**src/rtl/display_pkg.sv**
```systemverilog
// Shared types and constants for the seven-segment display path.
// lzb_eligible() is only referenced when DIGIT_SCAN_LZB_EN is defined.
package display_pkg;

    localparam int unsigned NUM_DIGITS = 4;
    localparam logic [NUM_DIGITS-1:0] AN_OFF = 4'b1111;

    typedef enum logic [1:0] {
        StIdle,
        StBlank,
        StDrive
    } scan_state_e;

    // Digit k (k > 0) may light only if some nibble from k upward is non-zero.
    function automatic logic [NUM_DIGITS-1:0] lzb_eligible(input logic [15:0] v);
        logic [NUM_DIGITS-1:0] elig;
        elig[0] = 1'b1;
        elig[1] = (v[15:4] != 12'h000);
        elig[2] = (v[15:8] != 8'h00);
        elig[3] = (v[15:12] != 4'h0);
        return elig;
    endfunction

endpackage

```
**src/rtl/digit_scan_ctrl_if.sv**
```systemverilog
// Producer-facing bus of the digit scan controller: value/enable controls
// in, registered digit select, anodes, nibble and frame pulse out.
interface digit_scan_ctrl_if;
    logic        enable;
    logic [15:0] value;
    logic        value_load;
    logic [3:0]  digit_en;
    logic [3:0]  sel;
    logic [3:0]  an;
    logic [3:0]  nibble;
    logic        frame_done;

    modport master (
        output enable, value, value_load, digit_en,
        input  sel, an, nibble, frame_done
    );

    modport slave (
        input  enable, value, value_load, digit_en,
        output sel, an, nibble, frame_done
    );
endinterface

```
**src/rtl/digit_scan_ctrl_selector.sv**
```systemverilog
// Existing nibble mux: picks the nibble of N addressed by one-hot sel.
module Selector (
    input  logic [15:0] N,
    input  logic [3:0]  sel,
    output logic [3:0]  H
);
    always_comb begin
        H = 4'h0;
        unique case (sel)
            4'b0001: H = N[3:0];
            4'b0010: H = N[7:4];
            4'b0100: H = N[11:8];
            4'b1000: H = N[15:12];
            default: H = 4'h0;
        endcase
    end
endmodule

```
**src/rtl/digit_scan_ctrl.sv**
```systemverilog
// Four-digit seven-segment scan controller with dead time and frame-aligned
// value updates. Define DIGIT_SCAN_LZB_EN to enable leading-zero blanking.
module digit_scan_ctrl
    import display_pkg::*;
#(
    parameter int unsigned SCAN_DIV     = 100000,
    parameter int unsigned BLANK_CYCLES = 1000
) (
    input logic              clk,
    input logic              rst_n,
    digit_scan_ctrl_if.slave bus
);
    localparam int unsigned CntW = $clog2(SCAN_DIV);
    localparam logic [CntW-1:0] SlotLast  = CntW'(SCAN_DIV - 1);
    localparam logic [CntW-1:0] BlankLast = CntW'(BLANK_CYCLES - 1);

    scan_state_e state_q, state_d;
    logic [CntW-1:0] slot_cnt_q, slot_cnt_d;
    logic [1:0] idx_q, idx_d;
    logic [NUM_DIGITS-1:0] sel_q, sel_d, an_q, an_d, lit;
    logic frame_done_q, frame_end;
    logic [15:0] pending_q, shadow_q;
    logic pend_vld_q;
    logic [3:0] nibble;

    assign frame_end = bus.enable && (state_q == StDrive) && (slot_cnt_q == SlotLast)
                       && (idx_q == 2'd3);

`ifdef DIGIT_SCAN_LZB_EN
    assign lit = bus.digit_en & lzb_eligible(shadow_q);
`else
    assign lit = bus.digit_en;
`endif

    always_ff @(posedge clk or negedge rst_n) begin
        if (!rst_n) begin
            state_q    <= StIdle;
            slot_cnt_q <= '0;
            idx_q      <= 2'd0;
        end else begin
            state_q    <= state_d;
            slot_cnt_q <= slot_cnt_d;
            idx_q      <= idx_d;
        end
    end

    always_comb begin
        state_d    = state_q;
        slot_cnt_d = slot_cnt_q;
        idx_d      = idx_q;
        if (!bus.enable) begin
            state_d    = StIdle;
            slot_cnt_d = '0;
            idx_d      = 2'd0;
        end else begin
            unique case (state_q)
                StIdle: begin
                    state_d    = StBlank;
                    slot_cnt_d = '0;
                    idx_d      = 2'd0;
                end
                StBlank: begin
                    slot_cnt_d = slot_cnt_q + CntW'(1);
                    if (slot_cnt_q == BlankLast) state_d = StDrive;
                end
                StDrive: begin
                    if (slot_cnt_q == SlotLast) begin
                        state_d    = StBlank;
                        slot_cnt_d = '0;
                        idx_d      = idx_q + 2'd1;
                    end else begin
                        slot_cnt_d = slot_cnt_q + CntW'(1);
                    end
                end
                default: begin
                    state_d    = StIdle;
                    slot_cnt_d = '0;
                    idx_d      = 2'd0;
                end
            endcase
        end
    end

    // Outputs are computed from the next state so the registers line up with it.
    always_comb begin
        an_d = AN_OFF;
        if (state_d == StDrive && lit[idx_d]) an_d[idx_d] = 1'b0;
        sel_d = 4'b0001 << idx_d;
    end

    always_ff @(posedge clk or negedge rst_n) begin
        if (!rst_n) begin
            sel_q        <= 4'b0001;
            an_q         <= AN_OFF;
            frame_done_q <= 1'b0;
        end else begin
            sel_q        <= sel_d;
            an_q         <= an_d;
            frame_done_q <= frame_end;
        end
    end

    always_ff @(posedge clk or negedge rst_n) begin
        if (!rst_n) begin
            pending_q  <= 16'h0000;
            pend_vld_q <= 1'b0;
            shadow_q   <= 16'h0000;
        end else if (state_q == StIdle) begin
            if (bus.value_load) shadow_q <= bus.value;
        end else if (frame_end) begin
            // A load landing on the frame-end cycle bypasses pending.
            if (bus.value_load) shadow_q <= bus.value;
            else if (pend_vld_q) shadow_q <= pending_q;
            pend_vld_q <= 1'b0;
        end else if (bus.value_load) begin
            pending_q  <= bus.value;
            pend_vld_q <= 1'b1;
        end
    end

    Selector u_selector (
        .N  (shadow_q),
        .sel(sel_q),
        .H  (nibble)
    );

    assign bus.sel        = sel_q;
    assign bus.an         = an_q;
    assign bus.nibble     = nibble;
    assign bus.frame_done = frame_done_q;

endmodule

```
**src/flat_wrapper.sv**
```systemverilog
// flat-port wrapper written by rule: the top's interface ports become plain ports
module digit_scan_ctrl_flat import display_pkg::*;
#(
    parameter int unsigned SCAN_DIV     = 100000,
    parameter int unsigned BLANK_CYCLES = 1000
)
  (clk, rst_n, bus_enable, bus_value, bus_value_load, bus_digit_en, bus_sel, bus_an, bus_nibble, bus_frame_done);
  digit_scan_ctrl_if bus_i ();
  input logic clk;
  input logic rst_n;
  input wire logic [$bits(bus_i.enable)-1:0] bus_enable;
  input wire logic [$bits(bus_i.value)-1:0] bus_value;
  input wire logic [$bits(bus_i.value_load)-1:0] bus_value_load;
  input wire logic [$bits(bus_i.digit_en)-1:0] bus_digit_en;
  output wire logic [$bits(bus_i.sel)-1:0] bus_sel;
  output wire logic [$bits(bus_i.an)-1:0] bus_an;
  output wire logic [$bits(bus_i.nibble)-1:0] bus_nibble;
  output wire logic [$bits(bus_i.frame_done)-1:0] bus_frame_done;
  assign bus_i.enable = bus_enable;
  assign bus_i.value = bus_value;
  assign bus_i.value_load = bus_value_load;
  assign bus_i.digit_en = bus_digit_en;
  assign bus_sel = bus_i.sel;
  assign bus_an = bus_i.an;
  assign bus_nibble = bus_i.nibble;
  assign bus_frame_done = bus_i.frame_done;
  digit_scan_ctrl #(.SCAN_DIV(SCAN_DIV), .BLANK_CYCLES(BLANK_CYCLES)) u_core (.clk(clk), .rst_n(rst_n), .bus(bus_i));
endmodule
```
**config.mk**
```make
export PLATFORM = asap7
export DESIGN_NAME = digit_scan_ctrl_flat
export DESIGN_NICKNAME = d
export VERILOG_FILES = /design/src/rtl/display_pkg.sv /design/src/rtl/digit_scan_ctrl_if.sv /design/src/rtl/digit_scan_ctrl_selector.sv /design/src/rtl/digit_scan_ctrl.sv /design/src/flat_wrapper.sv
export SDC_FILE = /design/constraint.sdc
export NUM_CORES = 1
export LEC_CHECK = 0
export ABC_AREA = 1
export BUFFER_PORTS_ARGS = -buffer_cell BUFx2_ASAP7_75t_R
export CORE_MARGIN = 1
export CORE_UTILIZATION = 35
export CORNER = TC
export DETAILED_ROUTE_END_ITERATION = 8
export PLACE_DENSITY = 0.63
export REMOVE_ABC_BUFFERS = 1
export SYNTH_ARGS = -nofsm -noshare
export SYNTH_HDL_FRONTEND = slang
export SYNTH_HIERARCHICAL = 1
export SYNTH_MINIMUM_KEEP_SIZE = 0
export SYNTH_SLANG_ARGS = --single-unit
```
**constraint.sdc**
```tcl
# times in ps, capacitances in fF
create_clock -name clk -period 440 [get_ports clk]
set_input_delay 0 -clock clk [delete_from_list [all_inputs] [get_ports clk]]
set_output_delay 0 -clock clk [all_outputs]
set_load 5 [all_outputs]
```
# ---- Word-level counts from Yosys, hierarchy flattened
# Index checks and enable logic that the tools add are counted.
dict set report totals {
  word_cells 63
  reg_bits 63
  output_inout_bits 13
  in_bits 24
}
dict set report op_classes {
  order_cmp 2
  n_addsub 2
  n_bitwise 3
  reduce_logical 11
  mux 23
  n_eq_ne 12
  shifts 1
}
# operator count
set ops {}
lappend ops {{16-bit 2-to-1 mux} 5}
lappend ops {{17-bit 2-to-1 mux} 2}
lappend ops {{17-bit one-hot mux with 2 select lines} 1}
lappend ops {{17-bit by 1-bit adder with 17-bit output (second input constant)} 1}
lappend ops {{17-bit by 10-bit == test with 1-bit output (second input constant)} 1}
lappend ops {{17-bit == test (second input constant)} 1}
lappend ops {{4-bit one-hot mux with 4 select lines} 1}
lappend ops {{2-bit 2-to-1 mux} 5}
lappend ops {{2-bit == test (second input constant)} 3}
lappend ops {{2-bit one-hot mux with 3 select lines} 1}
lappend ops {{3-bit AND reduction} 2}
lappend ops {{1-bit logical AND} 5}
lappend ops {{4-bit by 1-bit == test with 1-bit output (second input constant)} 1}
lappend ops {{4-bit by 2-bit == test with 1-bit output (second input constant)} 1}
lappend ops {{4-bit by 3-bit == test with 1-bit output (second input constant)} 1}
lappend ops {{4-bit == test (second input constant)} 1}
lappend ops {{1-bit 2-to-1 mux} 4}
lappend ops {{4-bit 2-to-1 mux} 1}
lappend ops {{4-bit NOT} 1}
lappend ops {{2-bit one-hot mux with 2 select lines} 1}
lappend ops {{2-bit nonzero test} 2}
lappend ops {{1-bit by 2-bit << shifter with 4-bit output (first input constant)} 1}
lappend ops {{2-bit by 3-bit < comparator with 1-bit output (second input constant)} 1}
lappend ops {{3-bit inequality test (second input constant)} 1}
lappend ops {{9 further kinds} 10}

# ---- Logic depth before layout (Yosys ltp)
# Gate-level depths: netlist (run 1).
dict set report depth {
  depth_word 10
  mapped_depth 13
  depth_no_buf 11
}

# ---- By module
# Netlist (run 1), hierarchy kept.
# mod area_per_inst_um2 instances seq_area_each_um2 cells_per_inst
set by_module_without_submodules {}
lappend by_module_without_submodules {digit_scan_ctrl 52.138 1 23.882 356}
lappend by_module_without_submodules {Selector 5.190 1 0.000 54}

# ---- Worst setup path before layout (run 1)
# OpenSTA, ideal clock, no wires.
dict set report synth_timing {
  path_type {reg-to-reg}
  startpoint {register u_core.slot_cnt_q[0]}
  endpoint {register u_core.slot_cnt_q[15]}
  synth_period_minus_slack_ps 317.1
  path_slack_ps 122.9
  setup_ps 19.8
  n_path_buf 1
  t_arrival_ps 297.3
  required_time_ps 420.2
  path_stages_with_launch 12
  path_cell_list {DFFASRHQNx1 > NOR2x2 > NAND2x2 > NOR2x2 > NAND2x1 > NOR2x2 > AND2x4 > AND3x1 > BUFx6f > NAND2x1 > NAND2x1 > AND3x2}
}
dict set report synth_via {
  elab_chain_len 4
  word_cells_on_any_way 5
  classes_between {add/sub (1); eq/ne (1); mux (3)}
}
# element line_no
set synth_rtl {}
lappend synth_rtl {{start: declaration} digit_scan_ctrl.sv:18} ;# logic [CntW-1:0] slot_cnt_q, slot_cnt_d;
lappend synth_rtl {{start signal: assignment} digit_scan_ctrl.sv:42} ;# slot_cnt_q <= slot_cnt_d;
lappend synth_rtl {{17-bit by 1-bit adder with 17-bit output or 17-bit == test (tied branches)} {digit_scan_ctrl.sv:63, digit_scan_ctrl.sv:72, digit_scan_ctrl.sv:67}}
lappend synth_rtl {{17-bit 2-to-1 mux} digit_scan_ctrl.sv:67} ;# if (slot_cnt_q == SlotLast) begin
lappend synth_rtl {{17-bit one-hot mux with 2 select lines (*)} digit_scan_ctrl.sv:56} ;# unique case (state_q)
lappend synth_rtl {{17-bit 2-to-1 mux (*)} digit_scan_ctrl.sv:51} ;# if (!bus.enable) begin
lappend synth_rtl {{via u_core.slot_cnt_d[15]} digit_scan_ctrl.sv:18}
# Mark *: on every way through the listed nets, which the timed path passes. The rest lies on a longest branch.
# A chain may end at the register's enable or synchronous reset.

# ---- Final worst setup path (run 1)
dict set report layout_timing {
  startpoint {register u_core.slot_cnt_q[5]}
  endpoint {register u_core.pending_q[6]}
}
dict set report layout_via {
  elab_chain_len 5
}
# element line_no
set layout_rtl {}
lappend layout_rtl {{17-bit == test} digit_scan_ctrl.sv:26} ;# assign frame_end = bus.enable && (state_q == StDrive) && (slot_cnt_q == SlotLast)
lappend layout_rtl {{1-bit logical AND} digit_scan_ctrl.sv:26}
lappend layout_rtl {{1-bit logical AND} digit_scan_ctrl.sv:27} ;# && (idx_q == 2'd3);
lappend layout_rtl {{1-bit NOT (no line)} n/a}
lappend layout_rtl {{3-bit AND reduction (no line)} n/a}
lappend layout_rtl {{end signal: assignment} digit_scan_ctrl.sv:116} ;# pending_q <= bus.value;
lappend layout_rtl {{end: declaration} digit_scan_ctrl.sv:22} ;# logic [15:0] pending_q, shadow_q;
# Every way passes these cells.

==> metrics.txt, run 1 <==
status=finished clean; hpwl dp=686 um; Hold Crit Class=input port to register; sequential-to-total area share from yosys stat=41.7%; worst path required time=496 ps; Final Hold Viols=0; chip width=14.8 um; Setup CP Type=register to register; DIE AREA=219 um2; Final Setup Violations=0; max_slew headroom=between 40 and 50%; Max clock buf depth=2; clock sink total=63; CTS tree=built; P&R area growth vs syn=21.7%; first-pass GRT wire length=1.60 mm; H-tree levels=3; RSZ-0062 raised after global routing=false; Synth Warn #=34; Reg clk slew, reported paths=roughly 21 ps; Async SR Flop Fraction=100%; Initial Util=between 30% and 40%; CP arrival=434 ps; Mapped Area=around 57 um2; Post-DRT Antenna Nets=0; vias per cell=5.61; DRC Markers=0; Power Dens Cells=5100 nW/um2; Most used DFF post-synth=DFFASRHQNx1; Syn Area/Cell=around 0.14 um2; CTS root buffer=BUFx4; setup bufs post-CTS=0; power consumption=0.355 mW; vias=3,743; gpl congestion=about 0.55; # diodes=0; # fillers=807; 1st-iter DRT viols=47; drt wl/cell=1.39 um; Core Box Area=between 150 and 200 um2; clock latency on the worst-skew pair=slightly above 60 ps; Ports=37; maxcap violations=0; DRT Wirelength=926 um; Worst Tran Pin Value=161 ps; Final Max Tran Viols=0; post-synthesis register bit count=63; Netlist cell types=30; Setup TNS=0 ps; largest net degree at the start of global routing=35; ratio of cells with drive above 1 in the final layout=a little over a third; Fmax=around 2600 MHz; vias in the first global route=3,744; Cells after Synth=410; fin crit period=roughly 380 ps; Tcrit/Tclk final=85.9%; Worst Skew=approximately 4.2 ps; Die Span Y=14.8 um; grt ovf=0; Crit. End Element=register; total track usage=5.69%; Max IR drop VDD=1640 uV; Worst Path Max Fanout=33; # rows=47; First-pass DRT Iterations=3; total CTS buffers=9; final core utilization=43.1%; Port Buf Inserts=36; Leak Pwr=approximately 46 nW; Worst setup SP type=register; # nets final=593
==> final timing paths <==
| check | start | to | slack, ps | cells after the start |
|---|---|---|---|---|
| worst max register to register | u_core/slot_cnt_q[5]$_DFF_PN0_ | u_core/pending_q[6]$_DFFE_PN0P_ | 62 | 12 |
| worst min-delay path | bus_enable | u_core/idx_q[0]$_DFF_PN0_ | 2 | 4 |
| min in group asynchronous | rst_n | u_core/bus.an[2]$_DFF_PN1_ | 7 | 5 |
| worst max-delay path | u_core/slot_cnt_q[5]$_DFF_PN0_ | u_core/pending_q[6]$_DFFE_PN0P_ | 62 | 12 |
| max in group asynchronous | rst_n | u_core/slot_cnt_q[5]$_DFF_PN0_ | 367 | 5 |
| worst min register to register | u_core/shadow_q[1]$_DFFE_PN0P_ | u_core/shadow_q[1]$_DFFE_PN0P_ | 56 | 1 |
==> per-layer routing <==
metal / wire, um / up-vias / track usage (%)
M2: 352 / 2062 / 11.9
M4: 62 / 33 / 1.88
M3: 485 / 139 / 12.1
M1: - / 1509 / -
M7: 0 / - / 0
M5: 26 / 0 / 1.81
M6: 0 / 0 / 0
==> synthesized netlist by cell type (2+ instances only) <==
library cell / number / area [um2]
INVx1: 70 / 3.06
DFFASRHQNx1: 63 / 23.9
NAND2x1: 55 / 4.81
NOR2x1: 41 / 3.59
OA21x2: 21 / 2.14
OAI21x1: 21 / 2.45
NAND2x2: 20 / 2.92
NOR3x1: 20 / 3.21
AND3x1: 16 / 1.40
AO21x2: 13 / 1.33
AO21x1: 10 / 0.875
INVx2: 9 / 0.525
AOI21x1: 8 / 0.933
NOR2x2: 8 / 1.17
BUFx6f: 5 / 0.729
AND2x2: 4 / 0.350
BUFx12f: 4 / 1.05
BUFx2: 4 / 0.292
NAND3x2: 3 / 0.875
AND2x4: 2 / 0.292
AND5x1: 2 / 0.233
BUFx3: 2 / 0.175
INVx4: 2 / 0.175
==> logic make-up after synthesis <==
logic type	synth area share (%)
flops	41.7
simple gates	34.0
buf+inv	10.6
compound gates	13.7
other cells	0.0763
==> critical path, cell delays in order (launching register included) <==
cell	delay, ps
DFFASRHQNx1	79
INVx2	24
NOR2x2	17
NAND3x2	18
NOR2x2	19
NAND3x2	20
INVx4	11
NAND3x2	17
AND3x1	29
BUFx3	53
NOR2x1	23
AO21x2	29
BUFx2	19
==> sequential cells by signal, indices dropped and copies added, names as in the netlist <==
register,flops
u_core/shadow_q,16
u_core/bus.an,4
u_core/bus.sel,4
u_core/bus.frame_done,1
u_core/idx_q,2
u_core/pending_q,16
u_core/pend_vld_q,1
u_core/state_q,2
u_core/slot_cnt_q,17
==> layout by cell type, fill, tap and decap left out, types with 2 or more instances in the layout <==
| master | netlist | layout |
|---|---|---|
| AND5x1 | 2 | 2 |
| NOR3x1 | 20 | 20 |
| NAND2x2 | 20 | 20 |
| BUFx4 | 0 | 9 |
| AO21x2 | 13 | 13 |
| AND3x1 | 16 | 16 |
| BUFx2 | 4 | 97 |
| OA21x2 | 21 | 21 |
| INVx4 | 2 | 2 |
| AND2x4 | 2 | 2 |
| INVx3 | 1 | 3 |
| INVx1 | 70 | 70 |
| INVx2 | 9 | 9 |
| BUFx10 | 0 | 2 |
| AND2x2 | 4 | 4 |
| TIEHIx1 | 1 | 63 |
| NOR2x1 | 41 | 41 |
| AO21x1 | 10 | 10 |
| OAI21x1 | 21 | 21 |
| NAND3x2 | 3 | 3 |
| NOR2x2 | 8 | 8 |
| NAND2x1 | 55 | 55 |
| AOI21x1 | 8 | 8 |
| BUFx3 | 2 | 4 |
| DFFASRHQNx1 | 63 | 63 |
==> cell type report <==
class	count	area [um2]	share of cell area (%)
tie	63	2.76	3.95
multi-input combinational	249	27.3	39.2
clock inverter	2	0.146	0.209
sequential	63	23.9	34.2
clock buffer	13	1.57	2.26
tap	94	2.74	3.93
inverter	82	3.83	5.50
timing repair buffer	101	7.49	10.7
==> stage by stage <==
stage | worst slack [ps] | cell area (um2) | hold WS, ps | cells
CTS | 66.8 | 69.6 | 0.157 | 665
global placement | 79.0 | 63.7 | 26.5 | 592
finish | 62.2 | 69.8 | 2.35 | 667
floorplan | 41.8 | 57.8 | -26.7 | 457
detailed placement | 73.5 | 63.7 | 26.8 | 592
global route | 46.9 | 69.8 | 0.286 | 667
==> where the power goes <==
group	switching [mW]	internal (mW)	leakage, nW
clock	0.0599	0.0671	2.15
combinational	0.0440	0.0373	33.8
sequential	0.0111	0.136	10.3
total	0.115	0.240	46.2
==> what timing repair did <==
| action | CTS | global route |
|---|---|---|
| endpoints found under the setup margin | 0 | 0 |
| gates resized for setup | 0 | 0 |
| endpoints found under the hold margin | 77 | 2 |
| hold buffers | 58 | 2 |
Note: power is estimated with default switching activity, not from simulation.
==> run 2: changes to the inputs <==
--- a/config.mk
+++ b/config.mk
@@ -12,7 +12,6 @@
 export CORNER = TC
 export DETAILED_ROUTE_END_ITERATION = 8
 export PLACE_DENSITY = 0.63
-export REMOVE_ABC_BUFFERS = 1
 export SYNTH_ARGS = -nofsm -noshare
 export SYNTH_HDL_FRONTEND = slang
 export SYNTH_HIERARCHICAL = 1
==> run 2 against run 1 <==
Against the previous run: core utilization rose by 0.23 points; sequential share of layout area fell by 0.18 points; via count fell by 1.7%; critical path type unchanged; total power rose by 1.9%; highest routed layer unchanged; first-iteration DRC count rose by 64%; clock skew fell by 0.24 ps; setup slack improved by 15 ps; sequential power barely moved; cell count rose by 0.60%; global-route usage rose by 0.25 points; wire length rose by 4.0%.
==> metrics.txt, run 2 (synthesis gave the netlist of run 1 again) <==
clock latency on the worst-skew pair=63 ps (about the same); worst path required time=486 ps (-10 ps); Final Max Tran Viols=0 (unchanged); H-tree levels=3 (unchanged); gpl congestion=0.537 (-2.1%); Fmax=2760 MHz (+4.2%); chip width=14.8 um (unchanged); Max IR drop VDD=1660 uV (+1.1%); Crit. End Element=register; # rows=47 (unchanged); Worst Path Max Fanout=4 (-88%); largest net degree at the start of global routing=41 (+17%); vias=3,680 (-1.7%); hpwl dp=708 um (+3.2%); # fillers=835 (+3.5%); max reg flops=17 (unchanged); Ports=37 (unchanged); Leak Pwr=46.8 nW (+1.3%); Tcrit/Tclk final=82.4% (-3.4 points); DRT Wirelength=963 um (+4.0%); Initial Util=35.4% (unchanged); # diodes=0 (unchanged); Port Buf Inserts=36 (unchanged); most frequent cells in the layout=BUFx2 (99), INVx1 (70), DFFASRHQNx1 (63), TIEHIx1 (63), NAND2x1 (55); CP arrival=409 ps (-25 ps); 1st-iter DRT viols=77 (+64%); Worst setup SP type=register; CTS root buffer=BUFx4; Final Hold Viols=0 (unchanged); area of the multi-input gates=27.3 um2 (unchanged); CP delay by family, top=simple AND/OR/NAND/NOR gates; vias in the first global route=3,804 (+1.6%); Worst Skew=3.99 ps (-0.238 ps); # nets final=596 (+0.51%); DRC Markers=0 (unchanged); vias per cell=5.48 (-2.3%); CTS tree=built; status=finished clean; Setup TNS=0 ps (unchanged); Final Setup Violations=0 (unchanged); Worst Tran Pin Value=189 ps (+28.1 ps); Cell Chain, Critical Path=INVx2 > NOR2x2 > NAND3x2 > NOR2x2 > AOI21x1 > NOR2x1 > NAND2x1 > AOI21x1 > OAI21x1 > BUFx2 > AOI21x1 > BUFx2 > NAND2x1 > BUFx2; worst stage delay on the critical path=79 ps (about the same); total CTS buffers=9 (unchanged); FF/Latch Area=23.9 um2 (unchanged); first-pass GRT wire length=1.65 mm (+2.6%); drt wl/cell=1.44 um (+3.4%); grt ovf=0 (unchanged); maxcap violations=0 (unchanged); # placed instances=593 (+0.17%); Power Dens Cells=5170 nW/um2 (+1.4%); Die Span Y=14.8 um (unchanged); Max clock buf depth=2 (unchanged); P&R area growth vs syn=22.3%; WP buf/inv=4 (unchanged); biggest regs=u_core/slot_cnt_q x17, u_core/pending_q x16, u_core/shadow_q x16; ratio of cells with drive above 1 in the final layout=35.7% (+0.45 points); DIE AREA=219 um2 (unchanged); total track usage=5.95% (+0.25 points); First-pass DRT Iterations=3 (unchanged); Setup CP Type=register to register; Non-Filler Instances=671 (+0.60%); max_slew headroom=41.0% (-8.8 points); fin crit period=363 ps (-15.1 ps); Post-DRT Antenna Nets=0 (unchanged); RSZ-0062 raised after global routing=false; clock sink total=63 (unchanged); largest register by flop count=u_core/slot_cnt_q; Hold Crit Class=input port to asynchronous set/reset pin; Reg clk slew, reported paths=21 ps (about the same); most common cell after layout, fill and taps aside=BUFx2; Core Box Area=162 um2 (unchanged); setup bufs post-CTS=0 (unchanged); CP max-delay cell=DFFASRHQNx1
run 2: cell types whose count changed in the layout (fill, tap and decap cells not counted), sizes merged:
| cell | previous run | this run |
|---|---|---|
| BUF | 114 | 117 |
| INV | 84 | 85 |
run 2: layer usage:
metal | wire length, um | GRT usage [%]
M2 | 348 | 11.5
M3 | 525 | 13.0
M4 | 50 | 1.77
M5 | 38 | 2.46
M6 | 0 | 0
M7 | 0 | 0
run 2: stage by stage:
stage	power [mW]	cell area, um2	util [%]	hold slack (ps)	setup slack [ps]
after global routing	0.375	70.1	43.4	4.46	60.6
after floorplan	0.210	60.0	-	-26.7	123
after global placement	0.219	63.7	39.4	26.5	95.2
after CTS	0.365	70.1	43.4	4.57	76.2
after detailed placement	0.220	63.7	39.4	26.6	90.9
final	0.362	70.1	43.4	5.57	77.3
run 2: worst reg2reg max path: stages, from the launching register on:
cell and delay (ps):
DFFASRHQNx1 79, INVx2 25, NOR2x2 17, NAND3x2 19, NOR2x2 20, AOI21x1 27, NOR2x1 24, NAND2x1 22
AOI21x1 14, OAI21x1 14, BUFx2 20, AOI21x1 8, BUFx2 26, NAND2x1 13, BUFx2 19
run 2: report_power, final:
part | internal, mW | switching (mW) | total (mW)
clock | 0.0688 | 0.0643 | 0.133
combinational | 0.0374 | 0.0445 | 0.0820
sequential | 0.136 | 0.0111 | 0.147
run 2: area by class of cell:
| class | count | share of cell area, % |
|---|---|---|
| multi-input cells | 249 | 39.0 |
| flip-flops and latches | 63 | 34.1 |
| repair buffers | 104 | 11.0 |
| inverters | 82 | 5.47 |
| tie cells | 63 | 3.93 |
| well taps | 94 | 3.91 |
| clock buffers | 13 | 2.25 |
| clock inverters | 3 | 0.395 |
run 2: path summary, 6_finish.rpt:
check | endpoint | cells past startpoint | startpoint | slack (ps)
setup / recovery | u_core/bus.an[2]$_DFF_PN1_ | 14 | u_core/slot_cnt_q[5]$_DFF_PN0_ | 77
hold / removal | u_core/bus.sel[1]$_DFF_PN0_ | 5 | rst_n | 6
setup reg to reg | u_core/bus.an[2]$_DFF_PN1_ | 14 | u_core/slot_cnt_q[5]$_DFF_PN0_ | 77
hold reg to reg | u_core/shadow_q[13]$_DFFE_PN0P_ | 1 | u_core/shadow_q[13]$_DFFE_PN0P_ | 56
max in group asynchronous | u_core/slot_cnt_q[13]$_DFF_PN0_ | 5 | rst_n | 357
min in group clk | u_core/pending_q[0]$_DFFE_PN0P_ | 5 | bus_value[0] | 7
run 2: what timing repair did:
action / CTS / global route
resized for setup: 0 / 0
hold buffers: 62 / 0
hold endpoints to repair: 83 / 0
==> run 3: changes to the inputs <==
--- a/config.mk
+++ b/config.mk
@@ -5,13 +5,13 @@
 export SDC_FILE = /design/constraint.sdc
 export NUM_CORES = 1
 export LEC_CHECK = 0
-export ABC_AREA = 1
+export ABC_AREA = 0
 export BUFFER_PORTS_ARGS = -buffer_cell BUFx2_ASAP7_75t_R
 export CORE_MARGIN = 1
 export CORE_UTILIZATION = 35
 export CORNER = TC
 export DETAILED_ROUTE_END_ITERATION = 8
-export PLACE_DENSITY = 0.63
+export PLACE_DENSITY = 0.65
 export SYNTH_ARGS = -nofsm -noshare
 export SYNTH_HDL_FRONTEND = slang
 export SYNTH_HIERARCHICAL = 1
==> constraint.sdc (replaced) <==
# times in ps, capacitances in fF
create_clock -name clk -period 310 [get_ports clk]
set_input_delay 0 -clock clk [delete_from_list [all_inputs] [get_ports clk]]
set_output_delay 0 -clock clk [all_outputs]
set_load 5 [all_outputs]
==> run 3 against run 2 <==
Against the previous run: flip-flop and latch count did not move; cell count decreased by 7.5%; worst hold slack got worse by 3.8 ps; fmax increased by 18%; largest cell class is now flip-flops and latches.
==> metrics.txt, run 3 <==
status=finished clean; DRT Wirelength=930 um (-3.4%); most common cell after layout, fill and taps aside=BUFx2; Hold Crit Class=input port to register; Netlist cell types=31 (+3.3%); Yosys top cell area share=48.7% (+7.1 points); FF/Latch Area=23.9 um2 (unchanged); Core Box Area=137 um2 (-15%); max_slew headroom=49.9% (+8.9 points); worst path required time=355 ps (-131 ps); CP arrival=353 ps (-55 ps); Max IR drop VDD=3340 uV (+100%); chip width=13.8 um (-6.5%); Crit. End Element=register; Die Span Y=13.8 um (-6.5%); Worst setup SP type=register; Cell Chain, Critical Path=OR5x1 > OR4x1 > OR4x1 > BUFx3 > XOR2x2 > AND2x2; # nets final=554 (-7.0%); DRC Markers=0 (unchanged); # diodes=0 (unchanged); area leader, netlist=DFFASRHQNx1; Final Hold Viols=0 (unchanged); CTS root buffer=BUFx4; largest net degree at the start of global routing=36 (-12%); P&R area growth vs syn=33.0%; Async SR Flop Fraction=100% (unchanged); Mapped Area=49.0 um2 (-14%); Final Max Tran Viols=0 (unchanged); Fmax=3240 MHz (+18%); area of the multi-input gates=22.0 um2 (-20%); Max clock buf depth=2 (unchanged); Power Dens Cells=7730 nW/um2 (+50%); ratio of cells with drive above 1 in the final layout=39.3% (+3.6 points); Most used DFF post-synth=DFFASRHQNx1; hpwl dp=640 um (-9.7%); total track usage=6.12% (+0.18 points); post-synthesis adder-cell area fraction=0% (unchanged); First-pass DRT Iterations=2 (-1); gpl congestion=0.540 (+0.62%); max reg flops=17 (unchanged); Post-DRT Antenna Nets=0 (unchanged); post-synthesis register bit count=63 (unchanged); sequential-to-total area share from yosys stat=48.7% (+7.1 points); Tcrit/Tclk final=99.5% (+17 points); Final Setup Violations=0 (unchanged); Port Buf Inserts=36 (unchanged); Reg clk slew, reported paths=20 ps (about the same); Cells after Synth=345 (-16%); final core utilization=47.7% (+4.3 points); largest register by flop count=u_core/slot_cnt_q; M2 Routed Length=406 um (+17%); DIE AREA=191 um2 (-13%); total CTS buffers=9 (unchanged); grt ovf=0 (unchanged); vias=3,673 (-0.19%); Reg2Reg Setup Slack=2 ps (-76 ps); worst setup path end=u_core/slot_cnt_q[14]$_DFF_PN0_; Synth top cells by count=DFFASRHQNx1 (63), INVx1 (50), NAND2x1 (43), OA21x2 (33), AND3x1 (32); RSZ-0062 raised after global routing=true; fin crit period=308 ps (-54.2 ps); 1st-iter DRT viols=102 (+32%); vias in the first global route=3,428 (-9.9%); CP max-delay cell=DFFASRHQNx1; CTS tree=built; worst stage delay on the critical path=67 ps (-12 ps); M4 wire len=67 um (+34%); simple-gate portion of the synthesized area=25.1% (-8.9 points); Setup WS post-layout=1.53 ps (-75.8 ps); Synth Warn #=34 (unchanged); Ports=37 (unchanged); maxcap violations=0 (unchanged); Critical R2R Capture=u_core/slot_cnt_q[14]$_DFF_PN0_; # rows=43 (-8.5%); clock sink total=63 (unchanged); H-tree levels=3 (unchanged); drt wl/cell=1.50 um (+4.3%); M3 wire len=427 um (-19%); clock latency on the worst-skew pair=61 ps (-2 ps); cells on worst reg2reg path=6 (-8); most frequent CP cell=OR4x1; synth top area cells=DFFASRHQNx1 (49%), NAND2x1 (7.7%), OA21x2 (6.9%), AND3x1 (5.7%), INVx1 (4.5%); biggest regs=u_core/slot_cnt_q x17, u_core/pending_q x16, u_core/shadow_q x16; start of the worst register-to-register path=u_core/slot_cnt_q[1]$_DFF_PN0_; vias per cell=5.91 (+7.8%); Initial Util=35.9% (+0.42 points); CP Launch Point=u_core/slot_cnt_q[1]$_DFF_PN0_; most frequent cells in the layout=BUFx2 (104), DFFASRHQNx1 (63), TIEHIx1 (63); largest family of logic cells by synthesized area=simple AND/OR/NAND/NOR gates; count leader, synth=DFFASRHQNx1; Worst Tran Pin Value=160 ps (-28.5 ps); first-pass GRT wire length=1.56 mm (-4.9%); Compound-Gate Fraction of Synth Area=17.9% (+4.2 points); Setup CP Type=register to register; Worst Skew=4.50 ps (+0.509 ps); Leak Pwr=47.9 nW (+2.3%); # fillers=715 (-14%); post-synthesis xor/xnor area fraction=1.34% (+1.3 points); Worst Path Max Fanout=5 (+1); pre-CTS setup slack=-1.23 ps (-92.1 ps); Syn Area/Cell=0.142 um2 (+1.6%)
## run 3: changes by cell type after synthesis, sizes merged, moves of 12 or more
cell   change
NOR3      -21
NOR2      -43
OAI21     -17
INV       -31
NAND2     -32
AND3      +17
OR3       +13
OA21      +12
AO21      -15
## run 3: per-layer routing
layer / track usage (%) / share of wire, % / vias to the layer above
M7: 0 / 0 / -
M6: 0 / 0 / 0
M5: 2.34 / 3.1 / 0
M4: 1.83 / 7.2 / 26
M3: 11.3 / 46 / 163
M2: 14.7 / 44 / 2026
M1: - / - / 1458
## run 3: stage by stage
stage / instance area, um2 / hold slack [ps] / setup TNS, ps / cells / power [mW]
2_1_floorplan: 52.1 / -26.7 / -108 / 407 / 0.282
3_3_place_gp: 58.0 / 29.6 / 0 / 537 / 0.300
3_5_place_dp: 58.0 / 29.9 / -1.23 / 537 / 0.301
4_1_cts: 64.8 / 0.567 / 0 / 619 / 0.506
5_1_grt: 65.2 / 1.08 / -22.5 / 621 / 0.522
6_report: 65.2 / 1.76 / 0 / 621 / 0.504
## run 3: worst min path at each step
stage | slack, ps | from | cells past startpoint | endpoint
5_1_grt | 1 | bus_digit_en[0] | 5 | u_core/bus.an[0]$_DFF_PN1_
2_1_floorplan | -27 | rst_n | 0 | u_core/bus.an[0]$_DFF_PN1_
3_3_place_gp | 30 | bus_value[11] | 2 | u_core/pending_q[11]$_DFFE_PN0P_
6_report | 2 | bus_digit_en[0] | 5 | u_core/bus.an[0]$_DFF_PN1_
3_5_place_dp | 30 | bus_value[9] | 2 | u_core/pending_q[9]$_DFFE_PN0P_
4_1_cts | 0.6 | bus_digit_en[0] | 5 | u_core/bus.an[0]$_DFF_PN1_
## run 3: cells by family after synthesis
group                     count (synthesis)
and+or+nand+nor                         135
AOI/OAI and AO/OA                        76
buffers and inverters                    66
DFF                                      63
xor gates and xnor gates                  4
other                                     1
## run 3: layout make-up
class	instances	area share, %
sequential	63	36.6
timing repair buffer	127	15.2
clock inverter	1	0.112
tap	86	3.85
inverter	51	3.44
clock buffer	15	2.84
tie	63	4.23
multi-input combinational	215	33.7
## run 3: report_power, final
group          internal [mW]  switching (mW)  leakage (nW)  total (mW)
registers              0.200          0.0133          10.8       0.213
logic                 0.0492          0.0481          34.6      0.0973
clock network          0.110          0.0832          2.45       0.194
total                  0.359           0.145          47.9       0.504
## run 3: repair_timing
action	in CTS	in global routing
resized for setup	0	3
hold buffers	65	1
hold endpoints to repair	93	1
setup endpoints to repair	4	16
pin swaps	0	1
setup buffers	1	1
## run 3: worst max-delay path, delay by kind of cell, from the launching register on
family,cells,cell delay (ps)
and+or+nand+nor,4,170
DFF,1,67
buffers and inverters,1,24
xor gates and xnor gates,1,32
